[src/rtl/io_key_port.sv]
// Debounced push-button / slide-switch event port behind a 4-word CPU IO window.
// Each debounced toggle of the 13 sources is queued as a 16-bit event in a small FIFO.

module io_key_port #(
  parameter logic [15:0] BASE_ADDR       = 16'hFF10,
  parameter int unsigned DEBOUNCE_CYCLES = 250000,
  parameter int unsigned FIFO_DEPTH      = 8
) (
  input  logic        CLOCK_50,
  input  logic        reset,
  input  logic [3:0]  keys_in,
  input  logic [9:0]  sw_in,
  input  logic [15:0] raddr,
  input  logic        rd_en,
  input  logic [15:0] waddr,
  input  logic [15:0] wdata,
  input  logic        wenable,
  output logic [15:0] rdata,
  output logic        irq
);

  localparam int CW = (DEBOUNCE_CYCLES > 1) ? $clog2(DEBOUNCE_CYCLES) : 1;
  localparam int PW = (FIFO_DEPTH > 1) ? $clog2(FIFO_DEPTH) : 1;
  localparam logic [CW-1:0] TICK_LAST = CW'(DEBOUNCE_CYCLES - 1);
  localparam logic [PW-1:0] PTR_LAST  = PW'(FIFO_DEPTH - 1);
  localparam logic [3:0]    DEPTH4    = 4'(FIFO_DEPTH);

  localparam logic [15:0] ADDR_STATUS = BASE_ADDR;
  localparam logic [15:0] ADDR_EVENT  = BASE_ADDR + 16'd1;
  localparam logic [15:0] ADDR_LEVEL  = BASE_ADDR + 16'd2;

  // Sources 1-3 are the inverted keys, 4-13 the switches; 1 always means active.
  logic [13:1] raw_src;
  assign raw_src = {sw_in, ~keys_in[3:1]};

  logic unused_bits;
  assign unused_bits = ^{keys_in[0], wdata[15:4], wdata[1:0]};

  logic [13:1]   sync1_q, sync1_d, sync2_q, sync2_d;
  logic [13:1]   samp_q, samp_d, level_q, level_d, pend_q, pend_d;
  logic [CW-1:0] presc_q, presc_d;
  logic [PW-1:0] wr_ptr_q, wr_ptr_d, rd_ptr_q, rd_ptr_d;
  logic [3:0]    count_q, count_d;
  logic          ovf_q, ovf_d;
  logic [15:0]   rdata_q, rdata_d;
  logic [5:0]    mem_q [FIFO_DEPTH];

  logic        tick, empty, full, pop, push, take, flush, ovf_clr, ovf_set;
  logic [13:1] toggle, enq_mask;
  logic [4:0]  enq_idx;
  logic        enq_lvl;
  logic [5:0]  head;

  // NOTE: every always_comb output gets a default first so no path can infer a latch.
  always_comb begin
    sync1_d = raw_src;
    sync2_d = sync1_q;
    tick    = (presc_q == TICK_LAST);
    presc_d = tick ? '0 : presc_q + CW'(1);
    samp_d  = tick ? sync2_q : samp_q;
    toggle  = tick ? (~(sync2_q ^ samp_q) & (sync2_q ^ level_q)) : '0;
    level_d = level_q ^ toggle;
  end

  // Lowest pending index wins: scan downward so the last hit is the smallest.
  always_comb begin
    enq_idx  = '0;
    enq_lvl  = 1'b0;
    enq_mask = '0;
    for (int i = 13; i >= 1; i--) begin
      if (pend_q[i]) begin
        enq_idx     = 5'(i);
        enq_lvl     = level_q[i];
        enq_mask    = '0;
        enq_mask[i] = 1'b1;
      end
    end
  end

  always_comb begin
    head    = mem_q[rd_ptr_q];
    empty   = (count_q == 4'd0);
    full    = (count_q == DEPTH4);
    flush   = wenable && (waddr == ADDR_STATUS) && wdata[3];
    ovf_clr = wenable && (waddr == ADDR_STATUS) && wdata[2];
    pop     = rd_en && (raddr == ADDR_EVENT) && !empty;
    // A flush holds off the enqueue so the pending bit survives the flush.
    take    = (|pend_q) && !flush;
    push    = take && (!full || pop);
    ovf_set = take && full && !pop;
    ovf_d   = ovf_set || (ovf_q && !ovf_clr);
    pend_d  = (pend_q & ~(take ? enq_mask : '0)) | toggle;

    wr_ptr_d = wr_ptr_q;
    rd_ptr_d = rd_ptr_q;
    count_d  = count_q;
    if (flush) begin
      wr_ptr_d = '0;
      rd_ptr_d = '0;
      count_d  = 4'd0;
    end else begin
      if (push) wr_ptr_d = (wr_ptr_q == PTR_LAST) ? '0 : wr_ptr_q + PW'(1);
      if (pop)  rd_ptr_d = (rd_ptr_q == PTR_LAST) ? '0 : rd_ptr_q + PW'(1);
      case ({push, pop})
        2'b10:   count_d = count_q + 4'd1;
        2'b01:   count_d = count_q - 4'd1;
        default: count_d = count_q;
      endcase
    end

    rdata_d = 16'h0000;
    if (rd_en) begin
      if (raddr == ADDR_STATUS)
        rdata_d = {8'h00, count_q, 1'b0, ovf_q, full, !empty};
      else if (raddr == ADDR_EVENT && !empty)
        rdata_d = {head[5], 10'b0, head[4:0]};
      else if (raddr == ADDR_LEVEL)
        rdata_d = {2'b00, level_q, 1'b0};
    end
  end

  always_ff @(posedge CLOCK_50) begin
    if (!reset) begin
      sync1_q  <= '0;
      sync2_q  <= '0;
      samp_q   <= '0;
      level_q  <= '0;
      pend_q   <= '0;
      presc_q  <= '0;
      wr_ptr_q <= '0;
      rd_ptr_q <= '0;
      count_q  <= 4'd0;
      ovf_q    <= 1'b0;
      rdata_q  <= 16'h0000;
    end else begin
      sync1_q  <= sync1_d;
      sync2_q  <= sync2_d;
      samp_q   <= samp_d;
      level_q  <= level_d;
      pend_q   <= pend_d;
      presc_q  <= presc_d;
      wr_ptr_q <= wr_ptr_d;
      rd_ptr_q <= rd_ptr_d;
      count_q  <= count_d;
      ovf_q    <= ovf_d;
      rdata_q  <= rdata_d;
    end
  end

  // NOTE: the entry storage is not reset; count and pointers gate every read of it.
  always_ff @(posedge CLOCK_50) begin
    if (push) mem_q[wr_ptr_q] <= {enq_lvl, enq_idx};
  end

  assign rdata = rdata_q;
  assign irq   = !empty;

endmodule

[config.mk]
export PLATFORM = ihp-sg13g2
export DESIGN_NAME = io_key_port
export DESIGN_NICKNAME = d
export VERILOG_FILES = /design/src/rtl/io_key_port.sv
export SDC_FILE = /design/constraint.sdc
export NUM_CORES = 1
export LEC_CHECK = 0
export BUFFER_PORTS_ARGS = -buffer_cell sg13g2_buf_2
export CORE_MARGIN = 30
export CORE_UTILIZATION = 45
export CTS_CLUSTER_DIAMETER = 120
export CTS_CLUSTER_SIZE = 6
export DETAILED_ROUTE_END_ITERATION = 12
export HOLD_SLACK_MARGIN = 0.06
export PLACE_DENSITY = 0.66
export SLEW_MARGIN = 25
export SYNTH_ARGS = -nofsm -noshare
export SYNTH_HDL_FRONTEND = slang
export SYNTH_SLANG_ARGS = --single-unit
[constraint.sdc]
create_clock -name CLOCK_50 -period 4.65 [get_ports CLOCK_50]
set_input_delay 0.2325 -clock CLOCK_50 [delete_from_list [all_inputs] [get_ports CLOCK_50]]
set_output_delay 0.2325 -clock CLOCK_50 [all_outputs]
set_load 0.02 [all_outputs]
Word level (Yosys, flattened, before mapping):

Memory sizes are Yosys's and may differ from the RTL's. A register that Yosys moved wholly into a read port is not among the register bits.
Index checks and enable logic that the tools add are counted.

* bits in read-only memories: 0
* latch bits: 0
* output and inout bits: 17
* RAM bits: 48
* logic and storage cells: 120
* flip-flop bits (word level): 110
* memories kept: 1

Memory list
* mem_q: words 8, width 6, read ports 1, clocked after Yosys merged registers in 1, wr ports 1, RTL line 46 `logic [5:0] mem_q [FIFO_DEPTH];`

* mux-type cells: 51
* divide/modulo/power cells: 0
* shift-type cells: 0
* equality and inequality tests: 10
* reductions and logical operators: 27
* multiply operators: 0
* add/sub/neg operators: 5
* bitwise logic cells: 12
* $lt $le $gt $ge: 0

Operators with widths (count)
* $mux W13: 15
* $eq A16 B16 Y1 const B: 4
* $mux W5: 12
* $xor A13 B13 Y13: 3
* $and A13 B13 Y13: 2
* $not A13 Y13: 2
* $add A18 B1 Y18 const B: 1
* $eq A18 B18 Y1 const B: 1
* $mux W16: 1
* $mux W1: 15
* $mux W14: 1
* $or A13 B13 Y13: 1
* $reduce_or A13 Y1: 1
* $mux W3: 4
* $logic_and A1 B1 Y1: 11
* $mux W8: 1
* $pmux W4 S2: 1
* $add A3 B1 Y3 const B: 2
* $eq A3 B3 Y1 const B: 2
* $logic_not A1 Y1: 5
* $reduce_or A5 Y1: 1
* $add A4 B1 Y4 const B: 1
* $eq A4 B4 Y1 const B: 1
* $logic_not A4 Y1: 1
* other kinds (12): 16

Logic depth before layout (Yosys ltp):

Gate-level depths: netlist of the first run.

* word-level depth: 17
* depth in mapped cells: 10
* gate-level depth less buffers: 6

Worst setup path before layout of the first run:

OpenSTA, ideal clock, no wires.

* path kind: input port to flip-flop
* start: in raddr[4]
* end: mem mem_q[5][5]
* stages: 8
* buffers on the path: 2
* path slack: 3.041 ns
* arrival time: 1.491 ns
* cells stage by stage: nor2b_1 and4_2 nand4_1 a221oi_1 buf_8 nand4_1 buf_4 mux2_1

* word-level cells in the longest chain between the ends: 7

Ends and longest elaborated chain
* start, declared: RTL line 13 `input logic [15:0] raddr,`
* $eq A16 B16 Y1: RTL line 86 `pop = rd_en && (raddr == ADDR_EVENT) && !empty;`
* $logic_and A1 B1 Y1 (2 in a row): RTL line 86
* $logic_or A1 B1 Y1: RTL line 89 `push = take && (!full || pop);`
* $logic_and A1 B1 Y1: RTL line 89
* $mux W1: RTL line 152 `if (push) mem_q[wr_ptr_q] <= {enq_lvl, enq_idx};`
* $mux W1 (not written as such): RTL line 152
* end, declared: RTL line 46

Every way passes these cells.

Final worst setup path of the first run:

* start: in raddr[0]
* end: mem mem_q[4][0]

The elaborated chain is that of the path after synthesis.

==> impl_results.html, run 1 <==
<table>
<tr><th>Metric</th><th>Value</th></tr>
<tr><th colspan="2">Power</th></tr>
<tr><td>Leakage</td><td>~900 nW</td></tr>
<tr><td>Power dissipated by switching net loads</td><td>0.0004920 W</td></tr>
<tr><td>Power per unit of standard cell area</td><td>204.0 nW/µm²</td></tr>
<tr><td>Worst vdd ir</td><td>approximately 4000 µV</td></tr>
<tr><td>Internal Pwr Total</td><td>0.002874 W</td></tr>
<tr><td>Proportion of total power due to net switching</td><td>around 15%</td></tr>
<tr><td>Comb power frac</td><td>2.4%</td></tr>
<tr><td>Part of the total power dissipated in sequential elements</td><td>roughly 54%</td></tr>
<tr><td>Share of power burned in the clock network</td><td>43.6%</td></tr>
<tr><th colspan="2">Clock tree</th></tr>
<tr><td>Clock-pin slew on the worst setup and hold paths</td><td>~0.030 ns</td></tr>
<tr><td>Maximum root-to-sink buffer count</td><td>3</td></tr>
<tr><td>Total CTS buffers</td><td>49</td></tr>
<tr><td>Buffer type at the clock tree root</td><td>buf_8</td></tr>
<tr><td>Number of setup buffers added after CTS</td><td>0</td></tr>
<tr><td>H-tree Lvls</td><td>5</td></tr>
<tr><td>Clock net sink count</td><td>152</td></tr>
<tr><td>Worst skew pair latency</td><td>0.37 ns</td></tr>
<tr><td>Number of gates resized after cts</td><td>0</td></tr>
<tr><td>CTS tree</td><td>done</td></tr>
<tr><th colspan="2">Global route</th></tr>
<tr><td>First-pass GRT wire length</td><td>34.93 mm</td></tr>
<tr><td>Total global routing track utilization</td><td>5.520%</td></tr>
<tr><td>Largest net degree at the start of global routing</td><td>17</td></tr>
<tr><td>Congestion Overflow GR</td><td>0</td></tr>
<tr><td>Antenna violations before repair</td><td>0</td></tr>
<tr><td>Number of global-route vias before repair</td><td>5477</td></tr>
<tr><th colspan="2">Run status</th></tr>
<tr><td>Violations in the final reports</td><td>fanout limit</td></tr>
<tr><td>Run status</td><td>complete, but fails checks</td></tr>
<tr><th colspan="2">Die</th></tr>
<tr><td>Overall die height</td><td>231.8 µm</td></tr>
<tr><td>Die width</td><td>231.8 µm</td></tr>
<tr><td>Die area</td><td>53710 µm²</td></tr>
<tr><td>Std-Cell Rows</td><td>45</td></tr>
<tr><td>Tapcell Cnt</td><td>0</td></tr>
<tr><td>Core Region</td><td>about 30000 µm²</td></tr>
<tr><td>Top-level port count</td><td>83</td></tr>
<tr><td>Initial core utilization</td><td>45.55%</td></tr>
<tr><th colspan="2">Setup path</th></tr>
<tr><td>Biggest fanout along the worst timing path</td><td>8</td></tr>
<tr><td>CP bufs+invs</td><td>3</td></tr>
<tr><td>Largest stage delay, worst path</td><td>0.48 ns</td></tr>
<tr><td>Cell occurring most often along the worst timing path</td><td>nand4_1</td></tr>
<tr><td>Slowest cell on the critical path</td><td>a221oi_1</td></tr>
<tr><td>Cells along the critical path</td><td>dlygate4sd3_1, buf_2, nand2_1, nor2_2, nand4_1, a221oi_1, buf_1, nand4_1, mux2_1</td></tr>
<tr><td>Critical path data arrival time</td><td>approximately 2.6 ns</td></tr>
<tr><td>Crit end category</td><td>flop</td></tr>
<tr><td>Crit Path Category</td><td>in -&gt; reg</td></tr>
<tr><td>Nature of the critical path startpoint</td><td>input pin</td></tr>
<tr><td>Largest delay share family, worst path</td><td>simple AND/OR/NAND/NOR gates</td></tr>
<tr><td>Required time at the worst-slack endpoint</td><td>4.90 ns</td></tr>
<tr><th colspan="2">Drt</th></tr>
<tr><td>Routed Antenna Nets</td><td>0</td></tr>
<tr><td>Metal4 layer wire length in the routed design</td><td>about 270 µm</td></tr>
<tr><td>Via Count</td><td>5264</td></tr>
<tr><td>Number of iterations in the first detailed-routing pass</td><td>5</td></tr>
<tr><td>Routed Metal3 length</td><td>8.944 mm</td></tr>
<tr><td>Remaining DRCs</td><td>0</td></tr>
<tr><td>Detail-routed net length per standard cell</td><td>23.00 µm</td></tr>
<tr><td>Via density per instance</td><td>5.427</td></tr>
<tr><td>Detailed-routing wirelength on Metal2</td><td>13.10 mm</td></tr>
<tr><td>Total wire length</td><td>about 22 mm</td></tr>
<tr><td>Iteration-0 DRC Markers</td><td>219</td></tr>
<tr><th colspan="2">Layout</th></tr>
<tr><td>Commonest non-fill, non-tap cells in the layout</td><td>152 x dfrbpq_1, 152 x tiehi, 66 x buf_2</td></tr>
<tr><td>Final net count</td><td>1030</td></tr>
<tr><td>Filler cells</td><td>1528</td></tr>
<tr><td>Non-filler instance count after layout</td><td>970</td></tr>
<tr><td>Syn-to-layout area delta</td><td>24.34%</td></tr>
<tr><td>Share of final-layout standard cells stronger than drive strength 1</td><td>13.20%</td></tr>
<tr><td>Inserted Diodes</td><td>0</td></tr>
<tr><th colspan="2">Synthesis</th></tr>
<tr><td>Share of synthesized area occupied by flip-flops and latches</td><td>56.09%</td></tr>
<tr><td>Post-Synthesis Cell Area</td><td>13280 µm²</td></tr>
<tr><td>Post-synthesis cell count</td><td>703</td></tr>
<tr><td>Most frequently used flop master after synthesis</td><td>dfrbpq_1</td></tr>
<tr><td>Avg Inst Size Synth</td><td>18.88 µm²</td></tr>
<tr><td>Distinct cell type count of the synthesized netlist</td><td>39</td></tr>
<tr><td>Number of synthesized register bits</td><td>about 150</td></tr>
<tr><td>Warning count from the yosys run</td><td>1</td></tr>
<tr><th colspan="2">Timing</th></tr>
<tr><td>Number of max-fanout violations in the final report</td><td>1</td></tr>
<tr><td>Slew headroom</td><td>between 60% and 70%</td></tr>
<tr><td>Final setup violation count</td><td>0</td></tr>
<tr><td>Max Clock Freq</td><td>0.4340 GHz</td></tr>
<tr><td>Total Neg Setup Slack</td><td>0 ns</td></tr>
<tr><td>Slew of the pin with the lowest slew margin</td><td>0.7697 ns</td></tr>
<tr><td>Max-slew violation count</td><td>0</td></tr>
<tr><td>Worst clock skew on the final layout</td><td>between 0.006 and 0.007 ns</td></tr>
<tr><td>Post-route fraction of the period consumed by the critical path</td><td>49.55%</td></tr>
<tr><td>Unrepaired setup endpoints after global routing</td><td>no</td></tr>
<tr><td>Total count of hold-check failures in the final report</td><td>0</td></tr>
<tr><td>Final Critical Period</td><td>roughly 2.3 ns</td></tr>
<tr><th colspan="2">Placement</th></tr>
<tr><td>Port Buf Inserts</td><td>66</td></tr>
<tr><td>Cell total after placement</td><td>between 800 and 900</td></tr>
<tr><td>Routability Congestion</td><td>0.4790</td></tr>
<tr><td>Detailed placer's ending HPWL</td><td>16.56 mm</td></tr>
<tr><th colspan="2">Flow run</th></tr>
<tr><td>Number of max-cap violations</td><td>0</td></tr>
<tr><th colspan="2">Min path</th></tr>
<tr><td>Class of the tightest hold or removal check</td><td>in -&gt; reg</td></tr>
</table>
## synthesized netlist by cell type (all sizes together) (2+ instances only)
master    n  area, µm²
nor2     63      468.1
or4       3      45.36
a22oi    21      227.8
nor4     12      152.4
nand4    16      174.2
or3       2      25.40
nand2b   29      263.1
dfrbpq  152       7446
nand2    50      362.9
or2       6      56.25
nor2b    14      127.0
and3      2      25.40
nand3b   10      127.0
xor2     12      174.2
a21o      6      76.20
and2     39      353.8
xnor2     7      101.6
inv      14      79.83
buf      49      451.8
o21ai    38      344.7
a221oi    3      43.55
nor3      9      81.65
and4      6      90.72
nand3    19      172.4
mux2     45      816.5
a21oi    64      591.5
mux4     10      381.0
## area by class of cell
| class | instances | area (µm²) | share of cell area [%] |
|---|---|---|---|
| timing repair buffer | 108 | 1040 | 6.298 |
| multi-input combinational | 486 | 5284 | 32.01 |
| tie | 153 | 1110 | 6.727 |
| sequential | 152 | 7446 | 45.11 |
| inverter | 14 | 79.83 | 0.4836 |
| clock buffer | 49 | 1504 | 9.112 |
| clock inverter | 8 | 43.55 | 0.2638 |
## final timing paths
kind               from     endpoint  slack, ns  cells past startpoint
max            raddr[0]  mem_q[4][0]       2.35                      9
min               reset   sync2_q[1]        0.1                      2
max reg2reg  count_q[0]  mem_q[4][0]       2.39                      7
min reg2reg  sync1_q[1]   sync2_q[1]       0.26                      1
## power groups by stage
stage,combinational [W],clock [W],sequential [W]
2_1_floorplan,0.0000482,0,0.00183
3_3_place_gp,0.0000697,0,0.00183
3_5_place_dp,0.0000705,0,0.00183
4_1_cts,0.0000782,0.00149,0.00182
5_1_grt,0.0000893,0.00155,0.00182
6_report,0.0000797,0.00147,0.00182
## cells by family after synthesis
| group | share of synthesized area [%] |
|---|---|
| AOI/OAI and AO/OA | 9.671 |
| xor gates and xnor gates | 2.077 |
| buffers and inverters | 4.005 |
| DFF | 56.09 |
| muxes | 9.021 |
| other | 0.1093 |
| and+or+nand+nor | 19.03 |
## through the flow
step	setup WS, ns	total power (W)	utilization [%]	hold WS [ns]	area [µm²]
6_report	2.346	0.003367	56.63	0.09512	16510
5_1_grt	2.206	0.003465	56.63	0.07163	16510
4_1_cts	2.383	0.003385	56.63	0.07841	16510
3_5_place_dp	2.256	0.001905	50.48	0.2520	14710
3_3_place_gp	2.306	0.001904	50.48	0.2501	14710
2_1_floorplan	3.041	0.001878	-	0.2490	14370
## routing by layer
layer   up-vias  share of wire [%]  track usage [%]
Metal2     2265                 59            14.44
Metal5        -                  0                0
Metal3       51                 40            8.308
Metal1     2948                  -                -
Metal4        0                1.2                0
## timing repair
action                                 in CTS  in global routing
hold buffers                               15                  0
endpoints found under the hold margin      14                  0
setup endpoints to repair                   0                  0
## flip-flops by register name, indices dropped and copies added, names as in the netlist, named ones only
signal    cells
samp_q       13
count_q       4
rdata        15
pend_q       13
wr_ptr_q      3
level_q      13
presc_q      18
sync2_q      13
sync1_q      13
rd_ptr_q      3
ovf_q         1
mem_q        40
Note: power is estimated with default switching activity, not from simulation.
==> run 2: changes to the inputs <==
Settings changed: PLACE_DENSITY 0.66 to 0.69.
Clock period 4.65 ns to 1.95 ns, I/O delays scaled along.
==> impl_results.html, run 2 (same netlist as run 1, synthesis figures left out) <==
<table>
<tr><th>Metric</th><th>Value</th></tr>
<tr><th colspan="2">Layout</th></tr>
<tr><td>Syn-to-layout area delta</td><td>26.32%</td></tr>
<tr><td>Inserted Diodes</td><td>0</td></tr>
<tr><td>Commonest non-fill, non-tap cells in the layout</td><td>152 x dfrbpq_1, 152 x tiehi, 67 x buf_2</td></tr>
<tr><td>Final net count</td><td>about 1100</td></tr>
<tr><td>Filler cells</td><td>1517</td></tr>
<tr><td>Largest reg by FF count</td><td>mem_q</td></tr>
<tr><td>Design Area, Final</td><td>approximately 17000 µm²</td></tr>
<tr><td>Number of flip-flops under the largest register name</td><td>40</td></tr>
<tr><td>Share of final-layout standard cells stronger than drive strength 1</td><td>12.95%</td></tr>
<tr><th colspan="2">Die</th></tr>
<tr><td>Die area</td><td>~54000 µm²</td></tr>
<tr><td>Overall die height</td><td>approximately 230 µm</td></tr>
<tr><td>Core Region</td><td>29150 µm²</td></tr>
<tr><td>Initial core utilization</td><td>45.55%</td></tr>
<tr><td>Std-Cell Rows</td><td>45</td></tr>
<tr><td>Tapcell Cnt</td><td>0</td></tr>
<tr><td>Die width</td><td>231.8 µm</td></tr>
<tr><td>Top-level port count</td><td>between 80 and 90</td></tr>
<tr><th colspan="2">Drt</th></tr>
<tr><td>Routed Antenna Nets</td><td>0</td></tr>
<tr><td>Total wire length</td><td>22.42 mm</td></tr>
<tr><td>Detailed-routing wirelength on Metal2</td><td>13.09 mm</td></tr>
<tr><td>Routed Metal3 length</td><td>about 9 mm</td></tr>
<tr><td>Metal4 layer wire length in the routed design</td><td>364 µm</td></tr>
<tr><td>Iteration-0 DRC Markers</td><td>211</td></tr>
<tr><td>Via Count</td><td>roughly 5400</td></tr>
<tr><td>Remaining DRCs</td><td>0</td></tr>
<tr><td>Detail-routed net length per standard cell</td><td>22.51 µm</td></tr>
<tr><td>Number of iterations in the first detailed-routing pass</td><td>4</td></tr>
<tr><td>Top routing layer in use</td><td>Metal4</td></tr>
<tr><td>Via density per instance</td><td>5.376</td></tr>
<tr><th colspan="2">Clock tree</th></tr>
<tr><td>Maximum root-to-sink buffer count</td><td>3</td></tr>
<tr><td>Clock net sink count</td><td>between 150 and 200</td></tr>
<tr><td>Total CTS buffers</td><td>just under 50</td></tr>
<tr><td>Buffer type at the clock tree root</td><td>buf_8</td></tr>
<tr><td>Clock-pin slew on the worst setup and hold paths</td><td>roughly 0.030 ns</td></tr>
<tr><td>CTS tree</td><td>done</td></tr>
<tr><td>H-tree Lvls</td><td>5</td></tr>
<tr><td>Number of setup buffers added after CTS</td><td>0</td></tr>
<tr><td>Worst skew pair latency</td><td>0.37 ns</td></tr>
<tr><th colspan="2">Setup path</th></tr>
<tr><td>Crit end category</td><td>flop</td></tr>
<tr><td>Logic depth of the worst register-to-register path</td><td>9</td></tr>
<tr><td>Nature of the critical path startpoint</td><td>flop</td></tr>
<tr><td>Critical path data arrival time</td><td>a little over 2 ns</td></tr>
<tr><td>RR Startpoint</td><td>count_q[0]</td></tr>
<tr><td>Critical register-to-register path endpoint</td><td>mem_q[3][2]</td></tr>
<tr><td>Biggest fanout along the worst timing path</td><td>8</td></tr>
<tr><td>R2R setup slack</td><td>0.15 ns</td></tr>
<tr><td>Crit Path Category</td><td>reg -&gt; reg</td></tr>
<tr><td>Required time at the worst-slack endpoint</td><td>2.20 ns</td></tr>
<tr><th colspan="2">Timing</th></tr>
<tr><td>Final setup violation count</td><td>0</td></tr>
<tr><td>Total count of hold-check failures in the final report</td><td>0</td></tr>
<tr><td>Worst clock skew on the final layout</td><td>0.006030 ns</td></tr>
<tr><td>Max-slew violation count</td><td>0</td></tr>
<tr><td>Unrepaired setup endpoints after global routing</td><td>no</td></tr>
<tr><td>Post-route fraction of the period consumed by the critical path</td><td>slightly above 90%</td></tr>
<tr><td>Slew of the pin with the lowest slew margin</td><td>0.4254 ns</td></tr>
<tr><td>Number of max-fanout violations in the final report</td><td>1</td></tr>
<tr><td>Slew headroom</td><td>83.03%</td></tr>
<tr><td>Max Clock Freq</td><td>~0.56 GHz</td></tr>
<tr><td>Total Neg Setup Slack</td><td>0 ns</td></tr>
<tr><td>Final Critical Period</td><td>approximately 1.8 ns</td></tr>
<tr><th colspan="2">Placement</th></tr>
<tr><td>Standard cell area after detailed placement</td><td>14850 µm²</td></tr>
<tr><td>Routability Congestion</td><td>between 0.5 and 0.6</td></tr>
<tr><td>Detailed placer's ending HPWL</td><td>16.86 mm</td></tr>
<tr><td>Port Buf Inserts</td><td>66</td></tr>
<tr><th colspan="2">Flow run</th></tr>
<tr><td>Number of max-cap violations</td><td>0</td></tr>
<tr><th colspan="2">Global route</th></tr>
<tr><td>Congestion Overflow GR</td><td>0</td></tr>
<tr><td>First-pass GRT wire length</td><td>35.95 mm</td></tr>
<tr><td>Total global routing track utilization</td><td>5.644%</td></tr>
<tr><td>Number of global-route vias before repair</td><td>5526</td></tr>
<tr><td>Antenna violations before repair</td><td>0</td></tr>
<tr><td>Largest net degree at the start of global routing</td><td>17</td></tr>
<tr><th colspan="2">Min path</th></tr>
<tr><td>Cells on Worst Hold Path</td><td>5</td></tr>
<tr><td>HP Start</td><td>raddr[1]</td></tr>
<tr><td>Class of the tightest hold or removal check</td><td>in -&gt; reg</td></tr>
<tr><td>Endpoint with the worst hold slack</td><td>rdata[15]</td></tr>
<tr><th colspan="2">Power</th></tr>
<tr><td>Power per unit of standard cell area</td><td>between 400 and 500 nW/µm²</td></tr>
<tr><td>Worst vdd ir</td><td>between 7000 and 8000 µV</td></tr>
<tr><td>Leakage</td><td>876.7 nW</td></tr>
<tr><th colspan="2">Run status</th></tr>
<tr><td>Violations in the final reports</td><td>fanout limit</td></tr>
<tr><td>Run status</td><td>complete, but fails checks</td></tr>
</table>
[run 2: changes by cell type in the layout (fill, tap and decap cells not counted)]
cell,delta
buf_2,+1
buf_1,+17
dlygate4sd3_1,+8
[run 2: worst max-delay path, cell delays in order (launching register included)]
cell and delay, ns:
dfrbpq_1 0.26, nor4_2 0.10, nor2_2 0.07, nand4_1 0.25, a221oi_1 0.26, buf_2 0.19
buf_1 0.14, nand3_1 0.12, buf_1 0.14, mux2_1 0.15
[run 2: per-stage QoR]
stage	instances	hold slack, ns	util (%)	setup WS (ns)	total power [W]
after detailed placement	916	0.2180	50.94	0.1353	0.004543
final	996	0.08631	57.54	0.1494	0.008046
after CTS	996	0.06379	57.54	0.1573	0.008083
after floorplan	854	0.1534	-	0.4428	0.004479
after global placement	916	0.2122	50.94	0.2241	0.004538
after global routing	996	0.08428	57.54	0.007371	0.008261
[run 2: worst max-delay path by stage]
stage	startpoint	end	slack [ns]
after floorplan	presc_q[0]	presc_q[16]	0.44
after global placement	raddr[15]	mem_q[3][5]	0.22
after detailed placement	raddr[15]	mem_q[3][0]	0.14
after CTS	count_q[0]	mem_q[3][1]	0.16
after global routing	count_q[0]	mem_q[3][2]	0.007
final	count_q[0]	mem_q[3][2]	0.15
[run 2: metal layers]
| metal | vias up | global-route usage [%] |
|---|---|---|
| Metal5 | - | 0 |
| Metal4 | 0 | 0 |
| Metal3 | 96 | 8.352 |
| Metal2 | 2253 | 14.95 |
| Metal1 | 3005 | - |
[run 2: timing repair]
action | CTS | global route
hold endpoints to repair | 24 | 0
resized for setup | 0 | 0
hold buffers | 23 | 0
[run 2: final cells by class]
class	instances	area [µm²]	area share [%]
Clock buffer	49	1504	8.969
Inverter	14	79.83	0.4760
Tie cell	153	1110	6.621
Timing Repair Buffer	134	1303	7.768
Clock inverter	8	43.55	0.2597
Sequential cell	152	7446	44.40
Multi-Input combinational cell	486	5284	31.50
[run 2: power breakdown]
part           total, W  switching [W]  internal (W)
sequential      0.00434      0.0000286       0.00431
clock           0.00351        0.00106       0.00244
combinational  0.000198      0.0000911      0.000107
total           0.00805        0.00118       0.00686
